$ cat src/rtl/uart_pkg.sv
// Shared constants for the UART receive path running in the 9600 Hz bit-rate domain.
package uart_pkg;

    localparam int unsigned RX_DATA_W      = 8;
    localparam int unsigned RX_FIFO_DEPTH  = 16;
    localparam int unsigned RX_FIFO_ADDR_W = 4;
    localparam int unsigned RX_ERR_W       = 8;

    localparam string RX_CLK_DOMAIN = "clk_9600Hz";

endpackage

$ cat src/rtl/rise_det.sv
// Rising-edge detector against a registered copy of the input; synchronous active-low reset.
module rise_det (
    input  logic clk_i,
    input  logic rst_ni,
    input  logic sig_i,
    output logic rise_o
);

    logic sig_q, sig_d;
    logic hist_vld_q, hist_vld_d;

    // A level already high when reset releases is not an edge: the history is only
    // trusted once it has captured one real post-reset sample.
    assign rise_o = sig_i & ~sig_q & hist_vld_q;

    always_comb begin
        sig_d      = sig_i;
        hist_vld_d = 1'b1;
    end

    always_ff @(posedge clk_i) begin
        if (!rst_ni) begin
            sig_q      <= 1'b0;
            hist_vld_q <= 1'b0;
        end else begin
            sig_q      <= sig_d;
            hist_vld_q <= hist_vld_d;
        end
    end

endmodule

$ cat src/rtl/rx_byte_fifo.sv
// Receive byte FIFO behind the UART receiver: edge-triggered capture, registered read port,
// sticky overflow flag and saturating framing-error counter.
module rx_byte_fifo
    import uart_pkg::*;
#(
    parameter int unsigned DATA_W = RX_DATA_W,
    parameter int unsigned DEPTH  = RX_FIFO_DEPTH,
    parameter int unsigned ADDR_W = RX_FIFO_ADDR_W,
    parameter int unsigned ERR_W  = RX_ERR_W
) (
    input  logic              clk_9600Hz,
    input  logic              rst_n,
    input  logic [DATA_W-1:0] rx_data,
    input  logic              rx_done,
    input  logic              rx_err,
    input  logic              rd_en,
    input  logic              clr_flags,
    output logic [DATA_W-1:0] dout,
    output logic              dout_vld,
    output logic              empty,
    output logic              full,
    output logic [ADDR_W:0]   level,
    output logic              ovf,
    output logic [ERR_W-1:0]  err_cnt
);

    localparam int unsigned LVL_W = ADDR_W + 1;
    localparam logic [ERR_W-1:0] ERR_MAX = '1;

    logic [DATA_W-1:0] mem_q [DEPTH];

    logic [ADDR_W-1:0] wr_ptr_q, wr_ptr_d;
    logic [ADDR_W-1:0] rd_ptr_q, rd_ptr_d;
    logic [LVL_W-1:0]  level_q, level_d;
    logic [DATA_W-1:0] dout_q, dout_d;
    logic              dout_vld_q, dout_vld_d;
    logic              ovf_q, ovf_d;
    logic [ERR_W-1:0]  err_cnt_q, err_cnt_d;

    logic wr_ev, err_ev, rd_acc, wr_acc;

    rise_det u_done_det (
        .clk_i  (clk_9600Hz),
        .rst_ni (rst_n),
        .sig_i  (rx_done),
        .rise_o (wr_ev)
    );

    rise_det u_err_det (
        .clk_i  (clk_9600Hz),
        .rst_ni (rst_n),
        .sig_i  (rx_err),
        .rise_o (err_ev)
    );

    assign empty = (level_q == '0);
    assign full  = (level_q == LVL_W'(DEPTH));

    // A read from a full FIFO frees the slot the coincident write needs.
    assign rd_acc = rd_en & ~empty;
    assign wr_acc = wr_ev & (~full | rd_acc);

    always_comb begin
        wr_ptr_d   = wr_ptr_q;
        rd_ptr_d   = rd_ptr_q;
        level_d    = level_q;
        dout_d     = dout_q;
        dout_vld_d = rd_acc;
        ovf_d      = ovf_q;
        err_cnt_d  = err_cnt_q;

        if (wr_acc) begin
            wr_ptr_d = wr_ptr_q + ADDR_W'(1);
        end
        if (rd_acc) begin
            rd_ptr_d = rd_ptr_q + ADDR_W'(1);
            dout_d   = mem_q[rd_ptr_q];
        end
        if (wr_acc && !rd_acc) begin
            level_d = level_q + LVL_W'(1);
        end else if (rd_acc && !wr_acc) begin
            level_d = level_q - LVL_W'(1);
        end

        if (clr_flags) begin
            ovf_d     = 1'b0;
            err_cnt_d = '0;
        end else begin
            if (wr_ev && !wr_acc) begin
                ovf_d = 1'b1;
            end
            if (err_ev && err_cnt_q != ERR_MAX) begin
                err_cnt_d = err_cnt_q + ERR_W'(1);
            end
        end
    end

    always_ff @(posedge clk_9600Hz) begin
        if (!rst_n) begin
            wr_ptr_q   <= '0;
            rd_ptr_q   <= '0;
            level_q    <= '0;
            dout_q     <= '0;
            dout_vld_q <= 1'b0;
            ovf_q      <= 1'b0;
            err_cnt_q  <= '0;
        end else begin
            wr_ptr_q   <= wr_ptr_d;
            rd_ptr_q   <= rd_ptr_d;
            level_q    <= level_d;
            dout_q     <= dout_d;
            dout_vld_q <= dout_vld_d;
            ovf_q      <= ovf_d;
            err_cnt_q  <= err_cnt_d;
        end
    end

    // Storage is deliberately unreset; it is only observable through dout.
    always_ff @(posedge clk_9600Hz) begin
        if (rst_n && wr_acc) begin
            mem_q[wr_ptr_q] <= rx_data;
        end
    end

    assign dout     = dout_q;
    assign dout_vld = dout_vld_q;
    assign level    = level_q;
    assign ovf      = ovf_q;
    assign err_cnt  = err_cnt_q;

endmodule

$ cat config.mk
export PLATFORM = asap7
export DESIGN_NAME = rx_byte_fifo
export DESIGN_NICKNAME = d
export VERILOG_FILES = /design/src/rtl/uart_pkg.sv /design/src/rtl/rise_det.sv /design/src/rtl/rx_byte_fifo.sv
export SDC_FILE = /design/constraint.sdc
export NUM_CORES = 1
export LEC_CHECK = 0
export ABC_AREA = 1
export BUFFER_PORTS_ARGS = -buffer_cell BUFx2_ASAP7_75t_R
export CAP_MARGIN = 10
export CORE_MARGIN = 0.75
export CORE_UTILIZATION = 50
export CORNER = BC
export DETAILED_ROUTE_END_ITERATION = 6
export GPL_TIMING_DRIVEN = 0
export PLACE_DENSITY = 0.69
export SLEW_MARGIN = 20
export SYNTH_ARGS = -nofsm -noshare
export SYNTH_HDL_FRONTEND = slang
export SYNTH_SLANG_ARGS = --single-unit
export TNS_END_PERCENT = 100
$ cat constraint.sdc
# times in ps, capacitances in fF
create_clock -name clk_9600Hz -period 660 [get_ports clk_9600Hz]
set_input_delay 66 -clock clk_9600Hz [delete_from_list [all_inputs] [get_ports clk_9600Hz]]
set_output_delay 66 -clock clk_9600Hz [all_outputs]
set_load 3 [all_outputs]
==> impl_metrics.tcl, run 1 <==
set metrics [dict create \
    stdcell_count 1045 \
    post_cts.repair.setup_buffers 0 \
    min_period_ps 279.5 \
    grt_pass1_vias 6639 \
    post-route-period-util 0.4235 \
    drt-vias-per-instance 7.234 \
    synthTopCellsByArea "DFFHQNx1 (42%), AO21x1 (10%), OA21x2 (9.9%)" \
    power.share.switching 0.3191 \
    hold_path.class "in -> reg" \
    cts_tree "done" \
    grt-ovfl-total 0 \
    syn_to_final_growth_pct 10.51 \
    ant_nets 0 \
    synth_top_cell_by_area "DFFHQNx1" \
    start_util 0.5031 \
    yosysUniqueCellTypes 31 \
    ys_ff_latch 162 \
    clock_latency_ps 66 \
    synth_fa_ha_area_frac 0.001833 \
    clkSinkCount 162 \
    rsz0062_at_grt "no" \
    portBuffers 35 \
    wirelength_um 2401 \
    cts_resized 0 \
    combPwrFrac 0.282 \
    synth_simple_gate_area_frac 0.2022 \
    cts_buffers 17 \
    r2r_slack_ps 381 \
    hold_path_depth 1 \
    holdPathEnd "u_err_det.hist_vld_q" \
    grt_max_degree 17 \
    ys.flop_type "DFFHQNx1" \
    intPower_w 0.0007803 \
    p_leak_nw 84.14 \
    cts.reportedPaths.clkPinSlew_ps 13 \
    switching_power_w 0.0003657 \
    synth_seq_area_share 0.4243 \
    hpwl_um 1713 \
    slew_headroom 0.7139 \
    synth_compound_area_frac 0.2823 \
    r2r_cells 12 \
    slew_viol_final 0 \
    place_area_um2 117.1 \
    die_w_um 16.42 \
    cts_root_buf "BUFx4" \
    tns_ps 0 \
    std_cell_rows 55 \
    reg2reg_to "level[3]" \
    nFillCells 1202 \
    globalplace.congestion 0.5602 \
    rr_startpoint "level[2]" \
    synth_cells 868 \
    grt_first_pass_wirelength_um 3608 \
    core-area_um2 221.3 \
    peakVddDrop_v 0.002722 \
    finalSetupViolations 0 \
    status "completed" \
    htreeDepth 4 \
    start_kind "flip-flop" \
    fmax_mhz 3578 \
    p_clk_frac 0.328 \
    async_flop_share 0 \
    synth_comb_area_leader "compound AO/OA/AOI/OAI gates" \
    required_ps 719 \
    drt_first_pass_iters 6 \
    pwr-share-seq 0.390 \
    hp-start "rst_n" \
    cts_hold_buf 0 \
    dp_slack_ps 370.6 \
    path_class "reg -> reg" \
    dieHeight_um 16.42 \
    clockBufferDepth 2 \
    num_io_pins 39 \
    grtUsageTotal 0.1106 \
    final_cell_area_um2 123.1 \
    die_area_um2 269.7 \
    netlist_top_cells_count "DFFHQNx1 (162), AO21x1 (131), INVx1 (111)" \
    arrival_ps 338 \
    syn_area_per_cell_um2 0.1283 \
    drive_above_1_share 0.2909 \
    cp_max_fo 8 \
    endpoint_kind "flip-flop" \
    max_cap_viol_count 0 \
    tightest_slew_ps 91.56 \
    drt_iter0_markers 197 \
    antenna_cells 0 \
    place_inst 1013 \
    synthXorXnorAreaFrac 0.001440 \
    yosysWarnings 1 \
    power_density_nw_per_um2 9314 \
    final-hold-violation-count 0 \
    drc 0 \
    nets 937 \
    netlist.area_leader.share 0.4243 \
    syn_nets 883 \
    synth_area_um2 111.3 \
    clock_skew_ps 5.394 \
    vias 7560 \
    synth.most_common_cell "DFFHQNx1" \
    worst_slack_ps 380.5 \
    drt-wirelength-per-cell_um 2.298 \
]
## stage by stage
step           power [W]    util  hold slack (ps)
2_1_floorplan  0.0007246       -            38.89
3_3_place_gp   0.0007822  0.5291            40.52
3_5_place_dp   0.0007836  0.5291            41.27
4_1_cts         0.001147  0.5560            7.088
5_1_grt         0.001173  0.5560            5.462
6_report        0.001146  0.5560            8.465
## how the worst max path moves through the flow
| stage | endpoint | slack, ps | start |
|---|---|---|---|
| floorplan | level[3] | 400 | level[2] |
| global placement | level[3] | 372 | rd_en |
| detailed placement | level[3] | 371 | rd_en |
| CTS | level[3] | 380 | level[2] |
| global route | level[3] | 370 | level[2] |
| finish | level[3] | 381 | level[2] |
## cell usage in the layout, fill, tap and decap left out, drive strengths merged
master	count
OA21	108
XNOR2	1
OAI22	1
BUF	106
NOR3	3
OA211	6
CKINVDC	1
AO22	1
INV	122
NAND2	116
OAI21	6
AOI21	28
OR4	2
AND2	12
NAND3	2
FA	1
AND4	1
DFFHQN	162
NOR2	82
AOI211	1
AND3	16
AO21	134
AO221	19
AOI221	3
AOI22	1
## final cells by class
cell class,count,area [um^2],share of cell area
plain buffers,49,4.826,0.03922
clock buffers,22,4.709,0.03827
clock inverters,10,1.239,0.01007
inverters,113,4.972,0.04040
multi-input cells,544,54.31,0.4414
flip-flops and latches,162,47.24,0.3839
well taps,110,3.208,0.02607
repair buffers,35,2.552,0.02073
## power by group through the flow
| stage | registers [W] | logic [W] | clock network, W |
|---|---|---|---|
| 2_1_floorplan | 0.000458 | 0.000267 | 0 |
| 3_5_place_dp | 0.000461 | 0.000323 | 0 |
| 3_3_place_gp | 0.000461 | 0.000322 | 0 |
| 4_1_cts | 0.000448 | 0.000324 | 0.000375 |
| 6_report | 0.000447 | 0.000323 | 0.000375 |
| 5_1_grt | 0.000449 | 0.000337 | 0.000387 |
## cells by family (layout without fill, tap and decap cells)
group,Yosys count,after routing
AO/OA/AOI/OAI,308,308
AND/OR/NAND/NOR,234,234
flip-flops,162,162
buffers and inverters,162,229
adder cells (fa/ha/maj),1,1
XOR/XNOR,1,1
## registers in the layout (all words and copies together) (netlist names)
register / flops
wr_ptr_q: 4
ovf: 1
level: 5
err_cnt: 8
rd_ptr_q: 4
u_done_det.sig_q: 1
u_err_det.sig_q: 1
mem_q: 128
dout_vld: 1
u_err_det.hist_vld_q: 1
dout: 8
## critical path, cell delays in order (launching register included)
cell      delay (ps)
DFFHQNx1          50
NAND2x2           22
NOR2x2            14
AOI21x1           12
INVx1             28
NAND3x1           30
AOI21x1           15
FAx1              20
XNOR2x2           27
NOR2x1             9
AO21x1            16
AO21x1            15
AND2x2            14
## layer usage
metal  routed length, um  global-route usage  vias to the layer above
M1                     -                   -                     2948
M2                   995              0.2703                     4220
M3                  1195              0.2230                      330
M4                   162             0.02207                       60
M5                    46             0.02356                        2
M6                     1                   0                        0
M7                     0                   0                        -
(Power assumes the default switching activity.)
==> run 2: changes to the inputs <==
==> constraint.sdc (replaced) <==
# times in ps, capacitances in fF
create_clock -name clk_9600Hz -period 260 [get_ports clk_9600Hz]
set_input_delay 26 -clock clk_9600Hz [delete_from_list [all_inputs] [get_ports clk_9600Hz]]
set_output_delay 26 -clock clk_9600Hz [all_outputs]
set_load 3 [all_outputs]
==> run 2 against run 1 <==
Against the previous run:
- total power grew to 2.6 times the previous value
- routed wire length shrank 0.25%
- sequential power rose to 2.6 times the previous value
- cell area is 1.7% higher
- critical endpoint unchanged
- critical path depth stayed put
- sequential share of layout area is 0.60 points lower
- largest cell class unchanged
==> impl_metrics.tcl, run 2 (synthesized netlist as in run 1, its figures left out) <==
set metrics [dict create \
    final_cell_mix "DFFHQNx1 (160), AO21x1 (131), INVx1 (110), OA21x2 (108), NAND2x1 (98)" \
    cts.reportedPaths.clkPinSlew_ps 13 \
    rsz0062_at_grt "no" \
    portBuffers 35 \
    intPower_w 0.002056 \
    die_area_um2 269.7 \
    endpoint_kind "flip-flop" \
    hpwl_um 1699 \
    final-hold-violation-count 0 \
    die_w_um 16.42 \
    grt-ovfl-total 0 \
    p_leak_nw 85.66 \
    cts_buffers 17 \
    start_util 0.5031 \
    grtUsageTotal 0.1108 \
    finalPower_w 0.002963 \
    power_density_nw_per_um2 23690 \
    max_cap_viol_count 0 \
    slew_viol_final 0 \
    cp_max_fo 8 \
    post-route-period-util 0.9650 \
    drc 0 \
    drt-wirelength-per-cell_um 2.243 \
    peakVddDrop_v 0.005737 \
    drt_first_pass_iters 4 \
    dieHeight_um 16.42 \
    htreeDepth 4 \
    syn_to_final_growth_pct 12.35 \
    arrival_ps 311 \
    tns_ps 0 \
    nets 960 \
    power.share.switching 0.3061 \
    place_inst 1013 \
    grt_max_degree 17 \
    std_cell_rows 55 \
    nFillCells 1210 \
    clkSinkCount 162 \
    switching_power_w 0.0009070 \
    p_clk_frac 0.334 \
    clockBufferDepth 2 \
    core-area_um2 221.3 \
    wirelength_um 2395 \
    cts_tree "done" \
    antenna_cells 0 \
    num_io_pins 39 \
    largest_reg_flops 128 \
    stdcell_count 1068 \
    drt_iter0_markers 132 \
    drive_above_1_share 0.3111 \
    hold_path.class "in -> reg" \
    start_kind "flip-flop" \
    grt_first_pass_wirelength_um 3623 \
    finalSetupViolations 0 \
    cts_root_buf "BUFx4" \
    clock_latency_ps 64 \
    tightest_slew_ps 91.35 \
    required_ps 320 \
    status "completed" \
    top_register "mem_q" \
    fmax_mhz 3985 \
    slew_headroom 0.7145 \
    layout_commonest_cell "DFFHQNx1" \
    pwr-share-seq 0.384 \
    path_class "reg -> reg" \
    clock_skew_ps 4.604 \
    combPwrFrac 0.282 \
    globalplace.congestion 0.5741 \
    drt-vias-per-instance 7.163 \
    min_period_ps 250.9 \
    vias 7650 \
    ant_nets 0 \
    grt_pass1_vias 6750 \
]
==> run 2: changes by cell type in the layout (fill, tap and decap cells not counted), sizes merged <==
cell  before  now
BUF      106  132
INV      122  119
==> run 2: per-stage QoR <==
step / area [um^2] / setup slack [ps] / hold WS, ps / util
final: 125.1 / 9.089 / 2.950 / 0.5652
after CTS: 124.9 / 1.250 / 1.153 / 0.5644
after global placement: 117.1 / -3.449 / 33.65 / 0.5292
after global routing: 125.1 / 0.9412 / 0.6576 / 0.5652
after floorplan: 111.4 / 9.891 / 16.80 / -
after detailed placement: 117.1 / -3.314 / 33.48 / 0.5292
==> run 2: worst max-delay path, cell delays in order (launching register included) <==
cell	delay [ps]
DFFHQNx2	48
NAND2x2	18
NOR2x2	14
AOI21x1	15
INVx3	15
NAND2x1	17
INVx1	15
FAx1	22
XNOR2x2	27
NOR2x1	9
AO21x1	17
AO21x1	15
AND2x2	14
==> run 2: power groups by stage <==
stage / Clock, W / Combinational, W / Sequential [W]
after floorplan: 0 / 0.000679 / 0.00116
after global placement: 0 / 0.000819 / 0.00117
after detailed placement: 0 / 0.000822 / 0.00117
after CTS: 0.000993 / 0.000831 / 0.00114
after global routing: 0.00102 / 0.000869 / 0.00114
final: 0.000991 / 0.000836 / 0.00114
==> run 2: area by class of cell <==
class,instances,area (um^2),area share
multi-input cells,544,54.31,0.4342
plain buffers,49,4.826,0.03858
repair buffers,58,4.243,0.03392
flip-flops and latches,162,47.27,0.3779
clock inverters,7,0.8311,0.006643
inverters,113,5.001,0.03998
clock buffers,25,5.409,0.04324
well taps,110,3.208,0.02564
==> run 2: worst paths after layout <==
path,cells after the start,endpoint,start,slack [ps]
worst min register to register,1,err_cnt[3],err_cnt[3],41
worst max-delay path,12,level[3],level[2],9
worst max register to register,12,level[3],level[2],9
worst min-delay path,4,u_done_det.sig_q,rx_done,3
==> run 2: metal layers <==
metal	global-route usage	routed length, um	part of all wire
M3	0.2311	1216	0.51
M7	0	0	0
M5	0.02294	36	0.015
M4	0.02030	148	0.062
M2	0.2640	993	0.41
M6	0	0	0
==> run 2: timing repair <==
item | CTS | global route
pin swaps | 0 | 1
setup buffers | 0 | 1
setup endpoints to repair | 1 | 1
hold buffers | 21 | 1
cloned | 0 | 0
gates resized for setup | 1 | 2
endpoints found under the hold margin | 42 | 2
==> run 3: changes to the inputs <==
--- a/config.mk
+++ b/config.mk
@@ -5,7 +5,6 @@
 export SDC_FILE = /design/constraint.sdc
 export NUM_CORES = 1
 export LEC_CHECK = 0
-export ABC_AREA = 1
 export BUFFER_PORTS_ARGS = -buffer_cell BUFx2_ASAP7_75t_R
 export CAP_MARGIN = 10
 export CORE_MARGIN = 0.75
@@ -14,6 +13,7 @@
 export DETAILED_ROUTE_END_ITERATION = 6
 export GPL_TIMING_DRIVEN = 0
 export PLACE_DENSITY = 0.69
+export SETUP_SLACK_MARGIN = 10.0
 export SLEW_MARGIN = 20
 export SYNTH_ARGS = -nofsm -noshare
 export SYNTH_HDL_FRONTEND = slang
==> run 3 against run 2 <==
Against the previous run:
- core utilization rose by 0.93 points
- die area rose by 0.88%
- synthesized cell count rose by 0.35%
- cell count rose by 1.5%
- global-route usage rose by 0.73 points
- worst setup slack improved by 0.50 ps
- sequential share of layout area fell by 0.75 points
- maximum frequency rose by 0.20%
- register-to-register slack barely moved
- clock power rose by 4%
- critical endpoint unchanged
- largest cell class unchanged
==> impl_metrics.tcl, run 3 <==
set metrics [dict create \
    status "completed" \
    peakVddDrop_v 0.008197 \
    path_cells "AND4x1, BUFx6f, OA211x2, AND2x2, MAJx2, FAx1, INVx1, AO21x1, AND3x1, OA21x2" \
    synthTopCellsByArea "DFFHQNx1 (42%), NAND2x1 (14%), OA21x2 (9.8%)" \
    cp_slowest_cell "DFFHQNx2" \
    netlist.area_leader.share 0.4202 \
    drt_iter0_markers 178 \
    ant_nets 0 \
    nets 976 \
    largest_reg_flops 128 \
    drc 0 \
    r2r_slack_ps 10 \
    std_cell_rows 55 \
    die_w_um 16.49 \
    r2r_cells 10 \
    cpPeakStageDelay_ps 49 \
    yosysWarnings 1 \
    syn_to_final_growth_pct 13.53 \
    grt_max_degree 17 \
    dieHeight_um 16.49 \
    netlist_top_cells_count "NAND2x1 (185), DFFHQNx1 (162), OA21x2 (108)" \
    ys.flop_type "DFFHQNx1" \
    hold_path.class "in -> reg" \
    rr_startpoint "level[3]" \
    cts_tree "done" \
    finalPower_w 0.003118 \
    grt_pass1_vias 6991 \
    power_density_nw_per_um2 24430 \
    synth_cells 871 \
    cts.reportedPaths.clkPinSlew_ps 15 \
    tns_ps 0 \
    portBuffers 38 \
    top_register "mem_q" \
    slew_viol_final 0 \
    layout_commonest_cell "NAND2x1" \
    hp-start "clr_flags" \
    syn_area_per_cell_um2 0.1291 \
    wl_m3_um 1222 \
    grt-ovfl-total 0 \
    post-route-period-util 0.9631 \
    die_area_um2 272.1 \
    wirelength_um 2571 \
    async_flop_share 0 \
    num_io_pins 39 \
    drive_above_1_share 0.4240 \
    yosysUniqueCellTypes 31 \
    wl_m4_um 255 \
    start_util 0.5061 \
    fmax_mhz 3993 \
    drt-wirelength-per-cell_um 2.372 \
    final_cell_mix "NAND2x1 (185), DFFHQNx1 (160), OA21x2 (108), INVx1 (101), BUFx2 (94)" \
    m2Wirelength_um 1051 \
    clockBufferDepth 2 \
    drt_first_pass_iters 4 \
    clkSinkCount 162 \
    synth_top_cell_by_area "DFFHQNx1" \
    synth_seq_area_share 0.4202 \
    arrival_ps 307 \
    drt-vias-per-instance 7.419 \
    rsz0062_at_grt "no" \
    globalplace.congestion 0.5897 \
    required_ps 316 \
    final-hold-violation-count 0 \
    syn_nets 886 \
    min_period_ps 250.4 \
    ys_ff_latch 162 \
    synth_area_um2 112.4 \
    htreeDepth 4 \
    clock_skew_ps 3.948 \
    vias 8042 \
    cts_buffers 17 \
    grt_first_pass_wirelength_um 3850 \
    start_kind "flip-flop" \
    hold_path_depth 4 \
    synth.most_common_cell "NAND2x1" \
    grtUsageTotal 0.1182 \
    slew_headroom 0.8450 \
    cp_max_fo 10 \
    nFillCells 1181 \
    finalSetupViolations 0 \
    clock_latency_ps 63 \
    hpwl_um 1771 \
    holdPathEnd "err_cnt[6]" \
    tightest_slew_ps 49.59 \
    cts_root_buf "BUFx4" \
    endpoint_kind "flip-flop" \
    path_class "reg -> reg" \
    core-area_um2 222.1 \
    reg2reg_to "level[3]" \
    max_cap_viol_count 0 \
    p_leak_nw 92.20 \
    antenna_cells 0 \
]
==> run 3: cell types whose count changed after synthesis, moves of 8 or more <==
cell | previous run | this run
INVx1 | 111 | 101
NOR2x1 | 80 | 29
AO21x1 | 131 | 30
OR2x2 | 0 | 8
OA211x2 | 6 | 77
NAND2x1 | 98 | 185
OA33x2 | 0 | 16
OR3x1 | 0 | 15
AOI21x1 | 28 | 3
NAND2x2 | 18 | 0
OR4x1 | 2 | 12
BUFx3 | 1 | 21
AO221x1 | 19 | 0
==> run 3: cell families after synthesis <==
family	share of synthesized area
and+or+nand+nor	0.2230
AOI/OAI and AO/OA	0.2416
buffers and inverters	0.1051
DFF	0.4202
xor gates and xnor gates	0.007134
adders and majority gates	0.002983
==> run 3: metal layers <==
layer,vias to the layer above,GRT usage,part of all wire
M3,473,0.2268,0.48
M5,0,0.02367,0.016
M6,0,0,0
M7,-,0,0
M1,3073,-,-
M4,57,0.02736,0.099
M2,4439,0.3000,0.41
==> run 3: stage by stage <==
stage	instances	util	cell area (um^2)	setup slack (ps)	hold slack, ps
after floorplan	871	-	112.4	16.22	16.80
after global placement	1019	0.5330	118.4	5.102	37.21
after detailed placement	1019	0.5330	118.4	6.233	36.67
after CTS	1080	0.5729	127.3	13.60	0.9161
after global routing	1084	0.5745	127.6	5.741	0.1450
final	1084	0.5745	127.6	9.588	2.529
==> run 3: worst max path at each step <==
stage	startpoint	to	cells after the start
after floorplan	level[0]	level[3]	10
after global placement	level[0]	level[3]	10
after detailed placement	level[0]	level[3]	10
after CTS	level[1]	level[3]	10
after global routing	level[3]	level[3]	10
final	level[3]	level[3]	10
==> run 3: worst max-delay path: cells and delay by family (launching register included) <==
family / cells / cell delay [ps]
flip-flops: 1 / 49
buffers and inverters: 2 / 29
AO/OA/AOI/OAI: 3 / 56
AND/OR/NAND/NOR: 3 / 70
adder cells (fa/ha/maj): 2 / 37
==> run 3: cell type report <==
cell class	count	area [um^2]	area share
sequential	162	47.27	0.3704
inverter	102	4.476	0.03507
buffer	70	7.334	0.05747
multi-input combinational	537	53.36	0.4181
timing repair buffer	71	5.234	0.04101
clock inverter	8	1.268	0.009939
tap	110	3.208	0.02513
clock buffer	24	5.468	0.04284
==> run 3: repair_timing <==
action	4_1_cts	5_1_grt
setup buffers	0	4
endpoints found under the hold margin	62	0
pin swaps	0	0
endpoints found under the setup margin	1	1
hold buffers	29	0
resized for setup	1	1
==> run 3: report_power, final <==
group | total (W) | switching [W] | internal, W | leakage, nW
logic | 0.000973 | 0.000462 | 0.000511 | 64.3
registers | 0.00112 | 0.0000515 | 0.00106 | 22.0
clock network | 0.00103 | 0.000409 | 0.000619 | 5.98
total | 0.00312 | 0.000923 | 0.00220 | 92.2
